`config.mk`:
```
export PLATFORM = ihp-sg13g2
export DESIGN_NAME = codec_i2c_arbiter
export DESIGN_NICKNAME = d
export VERILOG_FILES = /design/src/rtl/codec_i2c_arbiter.sv
export SDC_FILE = /design/constraint.sdc
export NUM_CORES = 1
export LEC_CHECK = 0
export BUFFER_PORTS_ARGS = -buffer_cell sg13g2_buf_4
export CAP_MARGIN = 40
export CORE_MARGIN = 20
export CORE_UTILIZATION = 40
export DETAILED_ROUTE_END_ITERATION = 16
export GPL_TIMING_DRIVEN = 0
export PLACE_DENSITY = 0.62
export SLEW_MARGIN = 10
export SYNTH_ARGS = -nofsm -noshare
export SYNTH_HDL_FRONTEND = slang
export SYNTH_SLANG_ARGS = --single-unit
```
`constraint.sdc`:
```
create_clock -name audio_clk -period 3.9 [get_ports audio_clk]
set_clock_uncertainty 0.2 [all_clocks]
set_input_delay 0.975 -clock audio_clk [delete_from_list [all_inputs] [get_ports audio_clk]]
set_output_delay 0.975 -clock audio_clk [all_outputs]
set_load 0.005 [all_outputs]
```
`src/rtl/codec_i2c_arbiter.sv`:
```
// Two-port arbiter in front of the codec I2C register-write master.
// Round-robin grant, one write per grant, retry on master error, per-attempt timeout.
module codec_i2c_arbiter #(
  parameter int unsigned RETRY_MAX   = 2,
  parameter int unsigned TO_W        = 16,
  parameter int unsigned TIMEOUT_CYC = 50000
) (
  input  logic       audio_clk,
  input  logic       reset,
  input  logic       req0,
  input  logic [7:0] addr0,
  input  logic [7:0] data0,
  output logic       ack0,
  output logic       err0,
  input  logic       req1,
  input  logic [7:0] addr1,
  input  logic [7:0] data1,
  output logic       ack1,
  output logic       err1,
  output logic       mst_write,
  output logic [7:0] mst_subaddr,
  output logic [7:0] mst_data,
  input  logic       mst_ready,
  input  logic       mst_error,
  output logic       busy,
  output logic       grant
);

  localparam logic [2:0] StIdle     = 3'd0;
  localparam logic [2:0] StIssue    = 3'd1;
  localparam logic [2:0] StWaitAcc  = 3'd2;
  localparam logic [2:0] StWaitDone = 3'd3;
  localparam logic [2:0] StResp     = 3'd4;

  localparam int unsigned RetryW = (RETRY_MAX > 0) ? $clog2(RETRY_MAX + 1) : 1;
  localparam logic [RetryW-1:0] RetryLast = RetryW'(RETRY_MAX);
  localparam logic [TO_W-1:0]   ToLast    = TO_W'(TIMEOUT_CYC - 1);

  logic [2:0]        state_q, state_d;
  logic              grant_q, grant_d;
  logic              last_q, last_d;
  logic [RetryW-1:0] retry_q, retry_d;
  logic [TO_W-1:0]   to_q, to_d;
  logic [7:0]        sub_q, sub_d;
  logic [7:0]        data_q, data_d;
  logic              err_q, err_d;
  logic              pick;

  // On a tie the port that was not served last wins.
  assign pick = (req0 && req1) ? ~last_q : req1;

  always_comb begin
    state_d = state_q;
    grant_d = grant_q;
    last_d  = last_q;
    retry_d = retry_q;
    to_d    = to_q;
    sub_d   = sub_q;
    data_d  = data_q;
    err_d   = err_q;
    case (state_q)
      StIdle: begin
        if (mst_ready && (req0 || req1)) begin
          grant_d = pick;
          sub_d   = pick ? addr1 : addr0;
          data_d  = pick ? data1 : data0;
          retry_d = '0;
          err_d   = 1'b0;
          state_d = StIssue;
        end
      end
      StIssue: begin
        to_d    = '0;
        state_d = StWaitAcc;
      end
      StWaitAcc: begin
        to_d = to_q + TO_W'(1);
        if (to_q == ToLast) begin
          err_d   = 1'b1;
          state_d = StResp;
        end else if (!mst_ready) begin
          state_d = StWaitDone;
        end
      end
      StWaitDone: begin
        to_d = to_q + TO_W'(1);
        // Timeouts go straight to the response and are never retried.
        if (to_q == ToLast) begin
          err_d   = 1'b1;
          state_d = StResp;
        end else if (mst_ready) begin
          if (mst_error && (retry_q < RetryLast)) begin
            retry_d = retry_q + RetryW'(1);
            state_d = StIssue;
          end else begin
            err_d   = mst_error;
            state_d = StResp;
          end
        end
      end
      StResp: begin
        last_d  = grant_q;
        state_d = StIdle;
      end
      default: state_d = StIdle;
    endcase
  end

  always_ff @(posedge audio_clk or posedge reset) begin
    if (reset) begin
      state_q <= StIdle;
      grant_q <= 1'b0;
      last_q  <= 1'b1;
      retry_q <= '0;
      to_q    <= '0;
      sub_q   <= '0;
      data_q  <= '0;
      err_q   <= 1'b0;
    end else begin
      state_q <= state_d;
      grant_q <= grant_d;
      last_q  <= last_d;
      retry_q <= retry_d;
      to_q    <= to_d;
      sub_q   <= sub_d;
      data_q  <= data_d;
      err_q   <= err_d;
    end
  end

  assign busy        = (state_q != StIdle);
  assign mst_write   = (state_q == StIssue);
  assign mst_subaddr = sub_q;
  assign mst_data    = data_q;
  assign grant       = grant_q;
  assign ack0        = (state_q == StResp) && !grant_q;
  assign ack1        = (state_q == StResp) && grant_q;
  assign err0        = ack0 && err_q;
  assign err1        = ack1 && err_q;

endmodule

```
==> summary.md <==
| Metric | Value |
|---|---|
| Status | `completed` |
| Seq cells post-synth | `40` |
| CP peak stage delay | `between 300 and 400 ps` |
| Crit path launch type | `register` |
| Largest net degree at the start of global routing | `9` |
| Post-synthesis sequential area ratio | `0.518` |
| DR WL/cell | `25.7 um` |
| RSZ-0062 raised after global routing | `no` |
| Final setup vio count | `0` |
| Ant. Diodes | `0` |
| CP Capture Type | `output port` |
| Tmin final | `2340 ps` |
| Tcrit/Tclk final | `0.600` |
| Max-fanout violation count | `0` |
| CTS Root Cell | `buf_4` |
| Initial Util | `0.412` |
| # nets final | `328` |
| DP Cell Count | `about 280` |
| Initial antenna violation count | `0` |
| DRT Wirelength | `roughly 7.4 mm` |
| Max_cap viols | `0` |
| Fillers | `between 500 and 600` |
| P&R area growth vs syn | `28.8%` |
| Worst vdd ir | `0.00269 V` |
| Synth cell count leaders | `dfrbpq_1 (40), mux2_1 (32), o21ai_1 (19)` |
| Syn avg cell area | `between 15 and 20 um^2` |
| F_max | `427 MHz` |
| Syn nets | `245` |
| CP cell instances | `inv_1, nor3_1, buf_4` |
| Routed vias | `1638` |
| First-pass GRT wire length | `11.8 mm` |
| I/O pin count | `61` |
| Synthesized area | `0.00378 mm^2` |
| Ranking of synthesized cells by area | `dfrbpq_1 (52%), mux2_1 (15%), o21ai_1 (4.6%)` |
| Share of cells above drive strength 1 | `0.260` |
| Syn Inst Count | `207` |
| Most used DFF post-synth | `dfrbpq_1` |
| Critical Path AT | `1170 ps` |
| I/O Buffers | `60` |
| Worst slew margin | `0.820` |
| Total GRT Usage | `0.0570` |
| Row count | `25` |
| DIE HEIGHT | `137 um` |
| Share of the synthesized area in the top cell type | `0.518` |
| CTS tree | `done` |
| Max Root-Sink Buffers | `2` |
| Setup TNS | `0 ps` |
| # H-tree levels | `3` |
| Initial DRC Count | `68` |
| ANT nets after route | `0` |
| Final Instance Area | `0.00487 mm^2` |
| Netlist cell types | `26` |
| Routed vias/inst | `between 5 and 6` |
| Fin util | `0.531` |
| Clock latency on the worst-skew pair | `220 ps` |
| Crit-path max FO | `8` |
| CTS hold repair buffers | `0` |
| Post-route DRC | `0` |
| Slowest-stage cell, CP | `nor3_1` |
| Clock Pin Slew Worst Setup and Hold Paths | `40 ps` |
| Crit Path Class | `reg2out` |
| Drt first pass iters | `4` |
| Max-slew violations | `0` |
| Dominant cell type by area after synthesis | `dfrbpq_1` |
| Cts bufs inserted | `9` |
| Num Clock Sinks | `40` |
| Core ar. | `0.00916 mm^2` |
| Final std cells w/o fill | `288` |
| Area of placed instances | `0.00474 mm^2` |
| Hold WS | `106 ps` |
| LEAKAGE | `298 nW` |
| Count leader, synth | `dfrbpq_1` |
| Least-Margin Pin Slew | `452 ps` |
| Tap cells | `0` |
| Power per cell area | `289 mW/mm^2` |
| YS warnings | `1` |
| Total grt overflow | `0` |
| Post-DP HPWL | `5.96 mm` |
| Post_cts resized | `0` |
| HP Class | `reg2reg` |
| Vias in the first global route | `1796` |
| Critical Path RT | `2720 ps` |
| GPL Wtd Cong | `0.554` |
| Full die area | `approximately 0.019 mm^2` |
| Post-CTS setup buffer count | `0` |
| Die X-Extent | `approximately 140 um` |
| Endpoints failing hold | `0` |
[cells in the final DEF, fill, tap and decap left out, types with 2 or more instances in the layout]
master,n
xor2_1,4
nand2_1,13
inv_1,11
nand2b_1,2
or2_1,3
dfrbpq_1,40
and2_1,5
buf_1,16
nor3_1,6
a21oi_1,12
buf_2,2
a22oi_1,2
nor2_1,16
xnor2_1,3
a21o_1,6
mux2_1,32
and3_1,2
buf_4,69
nand4_1,7
o21ai_1,19
nor2b_1,7
nand3_1,6
[path summary, 6_finish.rpt]
path,start,end,slack [ps],depth (start not counted)
worst max-delay path,state_q[0],mst_write,1560,3
worst min register to register,retry_q[1],retry_q[1],110,2
min in group asynchronous,reset,to_q[14],960,3
max in group asynchronous,reset,last_q,2210,4
worst min-delay path,retry_q[1],retry_q[1],110,2
worst max register to register,state_q[0],mst_subaddr[5],1970,8
[logic make-up (layout without fill, tap and decap cells)]
group | after synthesis | count (layout) | synth area share
AO/OA/AOI/OAI | 39 | 39 | 0.100
XOR/XNOR | 7 | 7 | 0.0269
buffers and inverters | 17 | 98 | 0.0283
flip-flops | 40 | 40 | 0.518
multiplexers | 32 | 32 | 0.154
AND/OR/NAND/NOR | 72 | 72 | 0.172
[metrics by stage]
stage | worst slack [ps] | power, W
finish | 1560 | 0.00141
global route | 1410 | 0.00149
CTS | 1520 | 0.00142
detailed placement | 1410 | 0.00125
global placement | 1450 | 0.00123
floorplan | 1780 | 0.00103
[critical path, delay by kind of cell, from the launching register on]
kind	cells	cell delay [ps]
buf+inv	2	320
simple gates	1	370
flops	1	260
[cell type report]
cell class                 count  area [um^2]  area share
buffer                         6         47.2     0.00969
clock buffer                   9          131      0.0268
inverter                      11         59.9      0.0123
multi-input combinational    150         1710       0.352
sequential                    40         1960       0.403
timing repair buffer          72          958       0.197
[registers in the layout, indices dropped and copies added, names as in the netlist]
name	count
retry_q	2
to_q	16
err_q	1
state_q	3
grant	1
last_q	1
mst_data	8
mst_subaddr	8
[per-layer routing]
metal / vias up / routed length, um / track usage
Metal4: 0 / 63 / 0
Metal3: 9 / 3420 / 0.0894
Metal1: 917 / - / -
Metal5: - / 0 / 0
Metal2: 712 / 3920 / 0.146
[report_power, final]
group | internal (W) | switching [W] | total (W)
logic | 0.000250 | 0.000183 | 0.000433
clock network | 0.0000845 | 0.0000873 | 0.000172
registers | 0.000742 | 0.0000617 | 0.000804
No activity file was read; power rests on OpenSTA's default activity.
